<file path="src/rtl/ppg_pkg.sv">
// Shared types and default geometry for the pulse train generator.
package ppg_pkg;

  typedef enum logic [1:0] {
    IDLE,
    RUN,
    FLUSH
  } state_t;

  localparam int unsigned DEF_SER_W   = 8;
  localparam int unsigned DEF_COORD_W = 10;
  localparam int unsigned OFS_W       = $clog2(DEF_SER_W);
  localparam int unsigned IDX_W       = DEF_COORD_W - OFS_W;

endpackage

</file>
<file path="src/rtl/ppg_event_fifo.sv">
// Show-ahead synchronous FIFO holding queued event coordinates.
module ppg_event_fifo #(
  parameter int unsigned WIDTH = 10,
  parameter int unsigned DEPTH = 16,
  localparam int unsigned AW   = $clog2(DEPTH)
) (
  input  logic             clk,
  input  logic             reset,
  input  logic             push,
  input  logic             pop,
  input  logic             flush,
  input  logic [WIDTH-1:0] din,
  output logic [WIDTH-1:0] dout,
  output logic             full,
  output logic             empty,
  output logic [AW:0]      level
);

  logic [WIDTH-1:0] mem [DEPTH];
  logic [AW:0]      wr_ptr;
  logic [AW:0]      rd_ptr;

  assign level = wr_ptr - rd_ptr;
  assign full  = (level == (AW+1)'(DEPTH));
  assign empty = (level == '0);
  assign dout  = mem[rd_ptr[AW-1:0]];

  always_ff @(posedge clk or posedge reset) begin
    if (reset) begin
      wr_ptr <= '0;
      rd_ptr <= '0;
    end else if (flush) begin
      wr_ptr <= '0;
      rd_ptr <= '0;
    end else begin
      if (push && !full) wr_ptr <= wr_ptr + 1'b1;
      if (pop && !empty) rd_ptr <= rd_ptr + 1'b1;
    end
  end

  always_ff @(posedge clk) begin
    if (push && !full && !flush) mem[wr_ptr[AW-1:0]] <= din;
  end

endmodule

</file>
<file path="src/rtl/pulse_train_generator.sv">
// Plays queued event coordinates out as a framed pulse train of SER_W-bit words, LSB first.
module pulse_train_generator
  import ppg_pkg::*;
#(
  parameter int unsigned SER_W      = DEF_SER_W,
  parameter int unsigned COORD_W    = DEF_COORD_W,
  parameter int unsigned FIFO_DEPTH = 16,
  parameter int unsigned FRAME_W    = 8,
  parameter int unsigned PW_W       = $clog2(SER_W + 1)
) (
  input  logic                          clk,
  input  logic                          reset,
  input  logic                          start_i,
  input  logic                          ev_valid_i,
  output logic                          ev_ready_o,
  input  logic [COORD_W-1:0]            ev_coord_i,
  input  logic [FRAME_W-1:0]            frame_words_i,
  input  logic [PW_W-1:0]               pulse_width_i,
  input  logic                          clear_i,
  output logic [SER_W-1:0]              pulse_o,
  output logic                          busy_o,
  output logic [15:0]                   late_cnt_o,
  output logic                          start_miss_o,
  output logic [$clog2(FIFO_DEPTH):0]   fifo_level_o
);

  localparam int unsigned OFS_B = $clog2(SER_W);
  localparam int unsigned IDX_B = COORD_W - OFS_B;
  localparam int unsigned CMP_W = (IDX_B > FRAME_W) ? IDX_B : FRAME_W;

  state_t             state;
  logic [FRAME_W-1:0] wc;
  logic [FRAME_W-1:0] last_wc;
  logic [PW_W-1:0]    pw;
  logic [SER_W-1:0]   carry;
  logic [SER_W-1:0]   word_q;

  logic [COORD_W-1:0] head;
  logic               fifo_full;
  logic               fifo_empty;
  logic               fifo_pop;
  logic [CMP_W-1:0]   head_idx;
  logic [CMP_W-1:0]   wc_ext;
  logic               hit;
  logic               late;
  logic [2*SER_W-1:0] ones;
  logic [2*SER_W-1:0] pat;
  logic [SER_W-1:0]   next_word;
  logic [SER_W-1:0]   next_carry;

  assign ev_ready_o = !fifo_full;

  ppg_event_fifo #(
    .WIDTH(COORD_W),
    .DEPTH(FIFO_DEPTH)
  ) u_fifo (
    .clk  (clk),
    .reset(reset),
    .push (ev_valid_i && !fifo_full),
    .pop  (fifo_pop),
    .flush(clear_i && (state == IDLE)),
    .din  (ev_coord_i),
    .dout (head),
    .full (fifo_full),
    .empty(fifo_empty),
    .level(fifo_level_o)
  );

  // A word without a hit still emits the spill-over carried from the previous word.
  always_comb begin
    head_idx   = CMP_W'(head[COORD_W-1:OFS_B]);
    wc_ext     = CMP_W'(wc);
    hit        = (state == RUN) && !fifo_empty && (head_idx == wc_ext);
    late       = (state == RUN) && !fifo_empty && (head_idx < wc_ext);
    fifo_pop   = hit || late;
    ones       = ((2*SER_W)'(1) << pw) - (2*SER_W)'(1);
    pat        = ones << head[OFS_B-1:0];
    next_word  = carry;
    next_carry = '0;
    if (hit) begin
      next_word  = pat[SER_W-1:0] | carry;
      next_carry = pat[2*SER_W-1:SER_W];
    end
  end

  always_ff @(posedge clk or posedge reset) begin
    if (reset) begin
      state        <= IDLE;
      wc           <= '0;
      last_wc      <= '0;
      pw           <= '0;
      carry        <= '0;
      word_q       <= '0;
      pulse_o      <= '0;
      busy_o       <= 1'b0;
      late_cnt_o   <= '0;
      start_miss_o <= 1'b0;
    end else begin
      word_q  <= next_word;
      pulse_o <= word_q;
      if (late && (late_cnt_o != 16'hFFFF)) late_cnt_o <= late_cnt_o + 1'b1;
      case (state)
        IDLE: begin
          carry <= '0;
          if (clear_i) start_miss_o <= 1'b0;
          if (start_i) begin
            state   <= RUN;
            busy_o  <= 1'b1;
            wc      <= '0;
            last_wc <= (frame_words_i == '0) ? '0 : frame_words_i - 1'b1;
            pw      <= (pulse_width_i > PW_W'(SER_W)) ? PW_W'(SER_W) : pulse_width_i;
          end
        end
        RUN: begin
          carry <= next_carry;
          wc    <= wc + 1'b1;
          if (start_i) start_miss_o <= 1'b1;
          if (wc == last_wc) state <= FLUSH;
        end
        FLUSH: begin
          carry  <= '0;
          state  <= IDLE;
          busy_o <= 1'b0;
          if (start_i) start_miss_o <= 1'b1;
        end
        default: begin
          state  <= IDLE;
          busy_o <= 1'b0;
        end
      endcase
    end
  end

endmodule
</file>
<file path="config.mk">
export PLATFORM = asap7
export DESIGN_NAME = pulse_train_generator
export DESIGN_NICKNAME = d
export VERILOG_FILES = /design/src/rtl/ppg_pkg.sv /design/src/rtl/ppg_event_fifo.sv /design/src/rtl/pulse_train_generator.sv
export SDC_FILE = /design/constraint.sdc
export NUM_CORES = 1
export LEC_CHECK = 0
export BUFFER_PORTS_ARGS = -buffer_cell BUFx4_ASAP7_75t_R
export CORE_MARGIN = 1
export CORE_UTILIZATION = 55
export CORNER = TC
export DETAILED_ROUTE_END_ITERATION = 8
export PLACE_DENSITY = 0.75
export REMOVE_ABC_BUFFERS = 1
export SYNTH_ARGS = -nofsm -noshare
export SYNTH_HDL_FRONTEND = slang
export SYNTH_HIERARCHICAL = 1
export SYNTH_MINIMUM_KEEP_SIZE = 0
export SYNTH_SLANG_ARGS = --single-unit
</file>
<file path="constraint.sdc">
# times in ps, capacitances in fF
create_clock -name clk -period 799 [get_ports clk]
set_clock_uncertainty 20 [all_clocks]
set_input_delay 0 -clock clk [delete_from_list [all_inputs] [get_ports clk]]
set_output_delay 0 -clock clk [all_outputs]
set_load 0.5 [all_outputs]
</file>
Word level (Yosys, flattened, before mapping) --
Memories as Yosys holds them, arrays and structs flattened. Index checks and enable logic that the tools add are counted.
Operators by class: add/sub/neg operators 7, order comparisons 2, eq/ne operators 10, shift-type cells 2, muxes and demuxes 20, bitwise gates (word level) 2, reduce and logical (&&, ||, !) cells 28
Operators by type and width (number):
- 8-bit two-way mux | 4
- 8-bit case mux with 2 select lines | 2
- 5-bit two-way mux | 4
- 16-bit by 1-bit adder with 16-bit output, second input constant | 1
- 16-bit != test, second input constant | 1
- 1-bit by 4-bit left shift with 16-bit output, first input constant | 1
- 16-bit by 3-bit left shift with 16-bit output | 1
- 16-bit by 2-bit subtractor with 16-bit output, second input constant | 1
- 5-bit by 1-bit adder with 5-bit output, second input constant | 2
- 2-bit nonzero test | 5
- 1-bit logical AND | 9
- 8-bit by 1-bit adder with 8-bit output, second input constant | 1
- 7-bit by 8-bit == test with 1-bit output | 1
- 8-bit == test | 1
- 8-bit zero test | 1
- 7-bit by 8-bit less-than comparator with 1-bit output | 1
- 8-bit OR | 1
- 2-bit AND reduction | 4
- 8-bit by 1-bit subtractor with 8-bit output, second input constant | 1
- 5-bit == test, second input constant | 1
- 5-bit zero test | 1
- 5-bit subtractor | 1
- 4-bit greater-than comparator, second input constant | 1
- 1-bit two-way mux | 4
- 14 further kinds | 21
Storage, ports and cells: bits in registers 74, memory bits (writable) 160, input bits 27, output and inout port bits 32, memories kept 1
Memory list:
- u_fifo.mem | depth 16, width 10, rd ports 1, clocked after memory_dff 0, write ports 1, RTL line ppg_event_fifo.sv:19 | logic [WIDTH-1:0] mem [DEPTH];

Longest topological paths before layout --
Gate-level depths: netlist of run 1.
depth after elaboration 9, depth in mapped cells 21

Cells and area by module --
The synthesis of run 1 kept the hierarchy.
Modules (own cells, without submodules):
- ppg_event_fifo | instances 1, cells each 977, area each 125.578 µm², seq. area each 50.447 µm²
- pulse_train_generator | instances 1, cells each 368, area each 52.838 µm², seq. area each 24.261 µm²

Worst setup path before layout of run 1 --
No wires, ideal clock.
kind reg-to-reg, start point register u_fifo.rd_ptr[1], end point register u_fifo.rd_ptr[3], arrival 605.0 ps, data required time 760.1 ps, setup slack 155.1 ps, stages on the path, launching flop included 21, clock period less this slack 643.9 ps, cell sequence DFFASRHQNx1 > BUFx3 > INVx3 > BUFx2 > BUFx2 > FAx1 > XNOR2x1 > XNOR2x1 > NOR3x1 > OA21x2 > BUFx6f > AND2x2 > OR3x1 > OR3x1 > BUFx2 > NAND2x1 > INVx1 > OR4x1 > AO21x1 > XNOR2x2 > AND2x2
Between the ends: cells in the longest elaborated chain, start to end 8
RTL lines:
- start, declared | RTL line ppg_event_fifo.sv:21 | logic [AW:0] rd_ptr;
- start signal, assigned | RTL line ppg_event_fifo.sv:37 | if (pop && !empty) rd_ptr <= rd_ptr + 1'b1;
- 5-bit subtractor * | RTL line ppg_event_fifo.sv:23 | assign level = wr_ptr - rd_ptr;
- net fifo_level_o[2] | RTL line pulse_train_generator.sv:24 | output logic [$clog2(FIFO_DEPTH):0] fifo_level_o
- 5-bit zero test * | RTL line ppg_event_fifo.sv:25 | assign empty = (level == '0);
- net fifo_empty | RTL line pulse_train_generator.sv:40 | logic fifo_empty;
- 1-bit zero test * | RTL line pulse_train_generator.sv:73, pulse_train_generator.sv:74
- 1-bit logical AND * | RTL line pulse_train_generator.sv:73, pulse_train_generator.sv:74
- 1-bit logical AND (on tied branches) | RTL line pulse_train_generator.sv:73, pulse_train_generator.sv:74
- 1-bit logical OR * | RTL line pulse_train_generator.sv:75 | fifo_pop = hit || late;
- net fifo_pop | RTL line pulse_train_generator.sv:41 | logic fifo_pop;
- 1-bit logical AND * | RTL line ppg_event_fifo.sv:37
- 2-bit nonzero test (no line) *
The timed path passes the listed nets; every way through them passes the cells marked *. The select of a mux whose other input is x is not followed. A chain may end at the register's enable or synchronous reset.

Worst setup path in the final report of run 1 --
start point register u_fifo.rd_ptr[1], end point memory u_fifo.mem[5][9]
Between the ends: cells in the longest elaborated chain, start to end 8
RTL lines:
- 5-bit subtractor * | RTL line ppg_event_fifo.sv:23
- 5-bit == test * | RTL line ppg_event_fifo.sv:24 | assign full = (level == (AW+1)'(DEPTH));
- net fifo_full | RTL line pulse_train_generator.sv:39 | logic fifo_full;
- 1-bit zero test * | RTL line ppg_event_fifo.sv:42, pulse_train_generator.sv:59
- 1-bit logical AND | RTL line pulse_train_generator.sv:59 | .push (ev_valid_i && !fifo_full),
- 1-bit logical AND * (2 in a row) | RTL line ppg_event_fifo.sv:42 | if (push && !full && !flush) mem[wr_ptr[AW-1:0]] <= din;
- 1-bit two-way mux * | RTL line ppg_event_fifo.sv:42
- 1-bit two-way mux (not written as such) * | RTL line ppg_event_fifo.sv:42
- end, declared | RTL line ppg_event_fifo.sv:19
The timed path passes the listed nets; every way through them passes the cells marked *.

==> qor.yml, run 1 <==
outcome:
  status: "finished clean"
setup_path:
  crit_type: "flip-flop to flip-flop"
  worstPathCellList: "INVx3 > FAx1 > MAJx2 > MAJx2 > XOR2x2 > INVx2 > NAND2x1 > INVx1 > INVx1 > AND2x2 > AND2x2 > AND3x1 > NAND2x1 > AO21x1 > NAND2x1 > OA21x2 > BUFx2"
  r2r_setup_slack_ps: 110
  critPathSlowestCell: "AO21x1"
  slowest_delay_ps: 80
  cp.required_ps: 869
  cpMostUsedCell: "NAND2x1"
  worstSetupStartpointType: "flip-flop"
  worst-path-buf-inv: 5
  cp_top_family: "simple AND/OR/NAND/NOR gates"
  crit_fanout: 32
  endpoint_kind: "flip-flop"
  cp.arrival_ps: 759
timing:
  fmax_mhz: 1450
  finalMaxSlewViolations: 0
  finalHoldViolCount: 0
  holdWs_ps: 6.75
  period_needed_ps: 689
  min_period_over_period_pct: 86.2
  maxSlewHeadroom_pct: 36.3
  finalSetupViolations: 0
  worstMarginPinSlew_ps: 204
  finalWorstSetupSlack_ps: 110
  rsz0062_at_grt: "no"
  tns_ps: 0
layout:
  synthToLayoutAreaGrowth_pct: 13.0
  diodes: 0
  nNetsFinal: 1602
  drive_gt1_share_pct: 40.2
  fin_util_pct: 62.9
route:
  wl_m3_um: 1760
  drt_first_iter_violations: 278
  wl_m4_um: 269
  routed.top_layer: "M5"
  num_vias: 12400
  vias_per_cell: 7.19
  drc: 0
  wirelength_um: 3510
  wl_per_cell_um: 2.03
  first_pass_iters: 4
  wirelength_m2_um: 1400
  antenna_left: 0
worst_hold_path:
  min_path_type: "primary input to flip-flop"
placed_design:
  port_buffers: 58
  pre_cts_ws_ps: 126
  post-dp-hpwl_um: 2120
  finalWeightedCongestion: 0.556
power_and_ir_drop:
  peakVddDrop_mv: 2.46
  power_leakage_nw: 165
  p_per_area_mw_per_mm2: 9860
global_routing:
  track_usage_pct: 10.4
  grt.overflow.total: 0
  grt_pass1_vias: 11300
  grt_pass1_wl_um: 5610
  grt_max_degree: 69
clock_tree:
  cts_setup_buffers: 0
  cts_tree: "done"
  clock_latency_ps: 103
  clock_path_buffers: 3
  htree_levels: 1
  root_buffer: "BUFx4"
  cts.sinks: 234
  clk_pin_slew_ps: 16
  numCtsBuffers: 29
die:
  coreArea_um2: 320
  die_area_um2: 400
  fp.dieW_um: 20.0
  ios: 59
  die_y_um: 20.0
  rows: 66
  start_util_pct: 55.7
synth:
  syn_area_per_cell_um2: 0.133
  synth-warning-count: 33
  ys_ff_latch: 234
  synth_cell_types: 41
  synth_seq_area_share_pct: 41.9
  ys.flop_type: "DFFHQNx1"
  async_reset_ff_share_pct: 31.6
  syn_inst: 1345
  syn_area_um2: 178
job:
  maxCapViolCount: 0
-- layout by cell type, fill, tap and decap left out, types with 4 or more instances in the layout --
cell / netlist / layout
OAI21x1: 32 / 32
BUFx8: 0 / 28
BUFx4: 0 / 61
MAJx2: 4 / 4
AOI21x1: 5 / 5
XNOR2x1: 4 / 4
AO21x2: 10 / 10
OR5x1: 6 / 6
OR2x2: 4 / 4
DFFASRHQNx1: 74 / 74
AND2x2: 87 / 87
BUFx2: 61 / 174
XNOR2x2: 17 / 17
XOR2x2: 15 / 15
OAI22x1: 11 / 11
DFFHQNx1: 160 / 160
OR4x1: 19 / 19
AO21x1: 160 / 160
OA211x2: 28 / 28
TIEHIx1: 2 / 74
INVx1: 88 / 87
BUFx3: 22 / 9
AND3x1: 27 / 27
NOR2x1: 21 / 21
NAND2x1: 223 / 223
INVx2: 5 / 6
OR3x1: 36 / 36
OA21x2: 177 / 177
-- where the power goes --
group          total (mW)  switching (mW)  internal, mW
logic                1.01           0.458         0.556
clock network       0.286           0.125         0.161
registers           0.690           0.127         0.564
-- synthesized netlist by cell type (5+ instances only) --
master | number | share of area (%)
OR5x1 | 6 | 0.39
BUFx2 | 61 | 2.5
INVx2 | 5 | 0.16
OR4x1 | 19 | 1.1
OA211x2 | 28 | 1.8
OA21x2 | 177 | 10
AND2x2 | 87 | 4.3
XOR2x2 | 15 | 1.3
DFFASRHQNx1 | 74 | 16
NAND2x1 | 223 | 11
AO21x1 | 160 | 7.8
AOI21x1 | 5 | 0.33
DFFHQNx1 | 160 | 26
AND3x1 | 27 | 1.3
XNOR2x2 | 17 | 1.5
INVx1 | 88 | 2.2
AO21x2 | 10 | 0.57
OAI22x1 | 11 | 0.90
OAI21x1 | 32 | 2.1
BUFx6f | 23 | 1.9
BUFx3 | 22 | 1.1
OR3x1 | 36 | 1.8
NOR2x1 | 21 | 1.0
-- cell type report --
class,count,area [um2]
Fill cell,1629,119
Multi-Input combinational cell,908,89.6
Clock inverter,3,0.277
Sequential cell,234,74.7
Timing Repair Buffer,232,18.8
Tie cell,74,3.24
Tap cell,132,3.85
Clock buffer,47,6.90
Inverter,95,4.34
-- stage by stage --
step	instance area, um2	power (mW)	std cells
after floorplan	172	1.53	1311
after global placement	183	1.66	1511
after detailed placement	183	1.67	1511
after CTS	202	1.99	1725
after global routing	202	2.06	1725
final	202	1.99	1725
-- registers in the layout, summed over array words and instances, names as in the netlist, 2 cells and up --
| name | flops |
|---|---|
| wc | 8 |
| last_wc | 8 |
| u_fifo/mem | 160 |
| pw | 4 |
| pulse_o | 8 |
| state | 2 |
| late_cnt_o | 16 |
| word_q | 8 |
| u_fifo/rd_ptr | 5 |
| u_fifo/wr_ptr | 5 |
| carry | 8 |
-- repair_timing --
| action | in CTS | in global routing |
|---|---|---|
| endpoints found under the hold margin | 266 | 0 |
| hold buffers | 164 | 0 |
| gates resized for setup | 0 | 0 |
-- final timing paths --
kind,start,endpoint,cells past startpoint
min in group asynchronous,reset,u_fifo/wr_ptr[1]$_DFFE_PP0P_,8
worst min register to register,word_q[2]$_DFF_PP0_,pulse_o[2]$_DFF_PP0_,1
worst min-delay path,pulse_width_i[1],pw[1]$_DFFE_PP0P_,8
max in group asynchronous,reset,last_wc[2]$_DFFE_PP0P_,9
worst max register to register,u_fifo/rd_ptr[1]$_DFFE_PP0P_,u_fifo/mem[5][9]$_DFFE_PP_,17
worst max-delay path,u_fifo/rd_ptr[1]$_DFFE_PP0P_,u_fifo/mem[5][9]$_DFFE_PP_,17
-- per-layer routing --
| layer | vias up | track usage (%) |
|---|---|---|
| M7 | - | 0 |
| M4 | 66 | 1.87 |
| M6 | 0 | 0 |
| M1 | 4858 | - |
| M2 | 6937 | 25.1 |
| M3 | 549 | 21.8 |
| M5 | 0 | 1.79 |
-- logic make-up after synthesis --
| family | count (synthesis) | synth area share (%) |
|---|---|---|
| flip-flops | 234 | 41.9 |
| AO/OA/AOI/OAI | 440 | 25.2 |
| XOR/XNOR | 36 | 3.27 |
| other | 2 | 0.0490 |
| adder cells (fa/ha/maj) | 5 | 0.409 |
| buffers and inverters | 201 | 7.88 |
| AND/OR/NAND/NOR | 427 | 21.3 |
-- worst register-to-register path, stage by stage, from the launching register on --
cell and delay (ps):
DFFASRHQNx1 69, INVx3 53, FAx1 57, MAJx2 40, MAJx2 28, XOR2x2 39
INVx2 31, NAND2x1 34, INVx1 14, INVx1 12, AND2x2 24, AND2x2 25
AND3x1 45, NAND2x1 15, AO21x1 80, NAND2x1 47, OA21x2 26, BUFx2 19
(Power assumes the default switching activity.)
==> run 2: changes to the inputs <==
--- a/config.mk
+++ b/config.mk
@@ -6,6 +6,7 @@
 export NUM_CORES = 1
 export LEC_CHECK = 0
 export BUFFER_PORTS_ARGS = -buffer_cell BUFx4_ASAP7_75t_R
+export CORE_ASPECT_RATIO = 1.4
 export CORE_MARGIN = 1
 export CORE_UTILIZATION = 55
 export CORNER = TC
==> run 2 against run 1 <==
Via count decreased by 1.5%; count of clock-buffer cells in the layout decreased by 2; critical endpoint is now u_fifo/rd_ptr[3]$_DFFE_PP0P_; critical path depth unchanged; hold slack lost 2.3 ps; clock power is 1% higher.
==> qor.yml, run 2 (synthesized netlist as in run 1, its figures left out) <==
setup_path:
  cpMostUsedCell: "AO21x1"
  cp.arrival_ps: 772
  endpoint_kind: "flip-flop"
  worstPathCellList: "BUFx10 > AND2x2 > AO21x1 > NAND2x1 > AO21x1 > AO21x1 > OA21x2 > XNOR2x2 > AO21x1 > OR3x1 > OR3x1 > NAND2x1 > INVx1 > OR4x1 > AO21x1 > XNOR2x2 > AND2x2"
  worstSetupStartpointType: "flip-flop"
  crit_fanout: 104
  crit_type: "flip-flop to flip-flop"
  cp.required_ps: 863
  critPathSlowestCell: "OR3x1"
  slowest_delay_ps: 75
global_routing:
  track_usage_pct: 10.7
  grt_max_degree: 105
  grt_pass1_wl_um: 5690
  grt.overflow.total: 0
  grt_pass1_vias: 11400
layout:
  drive_gt1_share_pct: 39.6
  synthToLayoutAreaGrowth_pct: 12.9
  final_common_cell: "NAND2x1"
  fin_util_pct: 63.0
  fill_cells: 1656
  stdcell_count: 1731
  nNetsFinal: 1585
  diodes: 0
  final_cell_mix: "223 x NAND2x1, 177 x OA21x2, 160 x AO21x1, 160 x DFFHQNx1, 155 x BUFx2"
  postLayoutCellArea_um2: 201
  largest_reg_flops: 160
placed_design:
  post-dp-hpwl_um: 2160
  finalWeightedCongestion: 0.582
  placed_cells: 1533
  port_buffers: 58
  placed_area_um2: 183
timing:
  finalMaxSlewViolations: 0
  period_needed_ps: 708
  min_period_over_period_pct: 88.6
  rsz0062_at_grt: "no"
  finalHoldViolCount: 0
  fmax_mhz: 1410
  worstMarginPinSlew_ps: 202
  maxSlewHeadroom_pct: 36.7
  holdWs_ps: 4.45
  finalSetupViolations: 0
clock_tree:
  htree_levels: 1
  cts.sinks: 234
  clock_latency_ps: 102
  cts_hold_buf: 146
  clk_pin_slew_ps: 16
  root_buffer: "BUFx4"
  cts_resized: 0
  cts_setup_buffers: 0
  numCtsBuffers: 27
  clock_path_buffers: 3
  cts_tree: "done"
power_and_ir_drop:
  peakVddDrop_mv: 3.66
  power_leakage_nw: 164
  p_per_area_mw_per_mm2: 9900
  finalPower_mw: 1.99
die:
  start_util_pct: 55.8
  rows: 78
  ios: 59
  fp.dieW_um: 17.2
  die_y_um: 23.3
  coreArea_um2: 320
  die_area_um2: 401
outcome:
  status: "finished clean"
worst_hold_path:
  min_path_type: "primary input to flip-flop"
route:
  vias_per_cell: 7.06
  drt_first_iter_violations: 196
  wirelength_um: 3560
  antenna_left: 0
  first_pass_iters: 4
  wl_per_cell_um: 2.06
  num_vias: 12200
  drc: 0
job:
  maxCapViolCount: 0
-- run 2: critical path: cells and delay by family, from the launching register on --
family          cells  cell delay, ps
simple gates        7             266
compound gates      6             153
xor+xnor            2              69
flops               1              69
buf+inv             2              66
-- run 2: path summary, 6_finish.rpt --
path | slack, ps | startpoint | depth (start not counted) | endpoint
min reg2reg | 24 | word_q[6]$_DFF_PP0_ | 1 | pulse_o[6]$_DFF_PP0_
max reg2reg | 91 | u_fifo/rd_ptr[0]$_DFFE_PP0P_ | 17 | u_fifo/rd_ptr[3]$_DFFE_PP0P_
min in group asynchronous | 19 | reset | 8 | pulse_o[2]$_DFF_PP0_
min | 4 | ev_coord_i[3] | 6 | u_fifo/mem[7][3]$_DFFE_PP_
max | 91 | u_fifo/rd_ptr[0]$_DFFE_PP0P_ | 17 | u_fifo/rd_ptr[3]$_DFFE_PP0P_
max in group asynchronous | 622 | reset | 9 | wc[4]$_DFFE_PP0P_
-- run 2: layer usage --
metal / share of wire (%) / GRT usage (%) / wire length, um / vias up
M1: - / - / - / 4820
M2: 37 / 23.1 / 1300 / 6820
M3: 54 / 24.5 / 1930 / 524
M4: 6.9 / 1.63 / 245 / 62
M5: 2.4 / 2.25 / 86 / 2
M6: 0 / 0 / 0 / 0
M7: 0 / 0 / 0 / -
-- run 2: area by class of cell --
| type | instances | area [um2] | share of cell area [%] |
|---|---|---|---|
| Clock buffer | 45 | 7.10 | 3.52 |
| Inverter | 95 | 4.34 | 2.16 |
| Tie cell | 74 | 3.24 | 1.61 |
| Sequential cell | 234 | 74.7 | 37.1 |
| Clock inverter | 2 | 0.146 | 0.0724 |
| Multi-Input combinational cell | 908 | 89.6 | 44.5 |
| Tap cell | 156 | 4.55 | 2.26 |
| Timing Repair Buffer | 217 | 17.8 | 8.84 |
-- run 2: per-stage QoR --
stage          worst slack (ps)  setup TNS [ps]
5_1_grt                    88.4               0
2_1_floorplan              -298          -50174
6_report                   90.9               0
4_1_cts                     118               0
3_5_place_dp                120               0
3_3_place_gp                130               0
-- run 2: report_power, final --
group          internal [mW]  switching (mW)
clock network          0.168           0.122
logic                  0.555           0.458
registers              0.563           0.128
total                   1.29           0.708
==> run 3: changes to the inputs <==
--- a/config.mk
+++ b/config.mk
@@ -8,10 +8,10 @@
 export BUFFER_PORTS_ARGS = -buffer_cell BUFx4_ASAP7_75t_R
 export CORE_ASPECT_RATIO = 1.4
 export CORE_MARGIN = 1
-export CORE_UTILIZATION = 55
+export CORE_UTILIZATION = 62
 export CORNER = TC
 export DETAILED_ROUTE_END_ITERATION = 8
-export PLACE_DENSITY = 0.75
+export PLACE_DENSITY = 0.82
 export REMOVE_ABC_BUFFERS = 1
 export SYNTH_ARGS = -nofsm -noshare
 export SYNTH_HDL_FRONTEND = slang
==> constraint.sdc (replaced) <==
# times in ps, capacitances in fF
create_clock -name clk -period 707 [get_ports clk]
set_clock_uncertainty 20 [all_clocks]
set_input_delay 0 -clock clk [delete_from_list [all_inputs] [get_ports clk]]
set_output_delay 0 -clock clk [all_outputs]
set_load 0.5 [all_outputs]
==> run 3 against run 2 <==
Sequential share of layout area increased by 0.089 points; worst setup slack lost 44 ps; first-iteration DRC count grew 26%; combinational power up 13%; largest cell class unchanged.
==> qor.yml, run 3 (synthesized netlist as in run 1, its figures left out) <==
outcome:
  status: "finished clean"
route:
  wl_m4_um: 307
  drc: 0
  first_pass_iters: 4
  wirelength_m2_um: 1220
  vias_per_cell: 7.16
  drt_first_iter_violations: 247
  antenna_left: 0
  wirelength_um: 3520
  wl_m3_um: 1920
  wl_per_cell_um: 2.03
  num_vias: 12400
power_and_ir_drop:
  p_per_area_mw_per_mm2: 11100
  p_sw_mw: 0.796
  p_clk_share_pct: 13.4
  p_seq_share_pct: 35.2
  switching_share_pct: 35.8
  internal-power_mw: 1.43
  finalPower_mw: 2.22
  power_leakage_nw: 164
  peakVddDrop_mv: 4.19
  comb_power_share_pct: 51.3
layout:
  final_cell_mix: "223 x NAND2x1, 177 x OA21x2, 164 x BUFx2, 160 x AO21x1, 160 x DFFHQNx1"
  synthToLayoutAreaGrowth_pct: 12.6
  drive_gt1_share_pct: 39.7
  largest_reg_flops: 160
  nNetsFinal: 1591
  stdcell_count: 1729
  diodes: 0
  postLayoutCellArea_um2: 201
  final_common_cell: "NAND2x1"
timing:
  finalMaxSlewViolations: 0
  worstMarginPinSlew_ps: 214
  tns_ps: 0
  period_needed_ps: 660
  min_period_over_period_pct: 93.4
  fmax_mhz: 1510
  finalHoldViolCount: 0
  finalSetupViolations: 0
  holdWs_ps: 4.53
  rsz0062_at_grt: "no"
  maxSlewHeadroom_pct: 33.3
clock_tree:
  cts_hold_buf: 152
  numCtsBuffers: 27
  clock_latency_ps: 102
  cts_resized: 0
  cts_tree: "done"
  htree_levels: 1
  cts.sinks: 234
  clock_path_buffers: 3
  cts_setup_buffers: 0
  root_buffer: "BUFx4"
  clk_pin_slew_ps: 17
setup_path:
  crit_start: "u_fifo/wr_ptr[0]$_DFFE_PP0P_"
  r2r_start: "u_fifo/wr_ptr[0]$_DFFE_PP0P_"
  cp.arrival_ps: 726
  worstReg2RegEnd: "u_fifo/mem[14][7]$_DFFE_PP_"
  r2r_cells: 17
  worstSetupStartpointType: "flip-flop"
  critPathCapture: "u_fifo/mem[14][7]$_DFFE_PP_"
  crit_fanout: 22
  r2r_setup_slack_ps: 47
  endpoint_kind: "flip-flop"
  cp.required_ps: 773
  crit_type: "flip-flop to flip-flop"
die:
  coreArea_um2: 286
  die_area_um2: 361
  start_util_pct: 62.4
  fp.dieW_um: 16.3
  rows: 74
  ios: 59
  die_y_um: 22.1
placed_design:
  post-dp-hpwl_um: 2100
  port_buffers: 58
  placed_area_um2: 183
  finalWeightedCongestion: 0.562
  placed_cells: 1526
worst_hold_path:
  min_path_type: "primary input to flip-flop"
global_routing:
  grt_pass1_wl_um: 5710
  grt_pass1_vias: 11500
  grt.overflow.total: 0
  grt_max_degree: 105
  track_usage_pct: 11.9
job:
  maxCapViolCount: 0
-- run 3: cell count changes in the layout (fill, tap and decap cells not counted), sizes merged --
| cell | change |
|---|---|
| INV | +2 |
| BUF | +4 |
-- run 3: power by group through the flow --
stage               registers (mW)  logic [mW]  clock network [mW]
floorplan                    0.810       0.924                   0
global placement             0.791        1.08                   0
finish                       0.783        1.14               0.299
detailed placement           0.793        1.09                   0
global route                 0.793        1.19               0.314
CTS                          0.782        1.13               0.300
-- run 3: metal layers --
metal	vias up	track usage [%]	part of all wire [%]
M1	4833	-	-
M2	6823	25.9	35
M3	657	27.3	54
M4	66	1.93	8.7
M5	0	2.36	2.1
M6	0	0	0
M7	-	0	0
-- run 3: worst max-delay path: stages (launching register included) --
cell and delay [ps]:
DFFASRHQNx1 87, AND2x2 36, FAx1 36, XNOR2x1 34
XNOR2x1 30, NOR3x1 17, OA21x2 44, NAND2x1 31
INVx1 13, INVx1 13, AND2x2 24, AND2x2 26
AND3x1 42, NAND2x1 14, AO21x1 82, NAND2x1 32
OA21x2 26, BUFx2 19
-- run 3: cell type report --
class / count / area [um2]
Inverter: 95 / 4.34
Tap cell: 148 / 4.32
Timing Repair Buffer: 223 / 18.4
Tie cell: 74 / 3.24
Clock inverter: 4 / 0.233
Multi-Input combinational cell: 908 / 89.6
Fill cell: 1420 / 84.9
Sequential cell: 234 / 74.7
Clock buffer: 43 / 6.20
-- run 3: stage by stage --
step           util (%)  setup slack (ps)
2_1_floorplan         -              -390
3_3_place_gp       64.1              82.3
3_5_place_dp       64.1              73.2
4_1_cts            70.2              57.7
5_1_grt            70.3              31.0
6_report           70.3              46.8
-- run 3: worst min path at each step --
| stage | start | to | cells past startpoint |
|---|---|---|---|
| CTS | ev_coord_i[6] | u_fifo/mem[4][6]$_DFFE_PP_ | 6 |
| global placement | frame_words_i[0] | last_wc[0]$_DFFE_PP0P_ | 2 |
| global route | ev_coord_i[1] | u_fifo/mem[5][1]$_DFFE_PP_ | 6 |
| finish | ev_coord_i[1] | u_fifo/mem[14][1]$_DFFE_PP_ | 6 |
| floorplan | frame_words_i[0] | last_wc[0]$_DFFE_PP0P_ | 1 |
| detailed placement | frame_words_i[0] | last_wc[0]$_DFFE_PP0P_ | 2 |
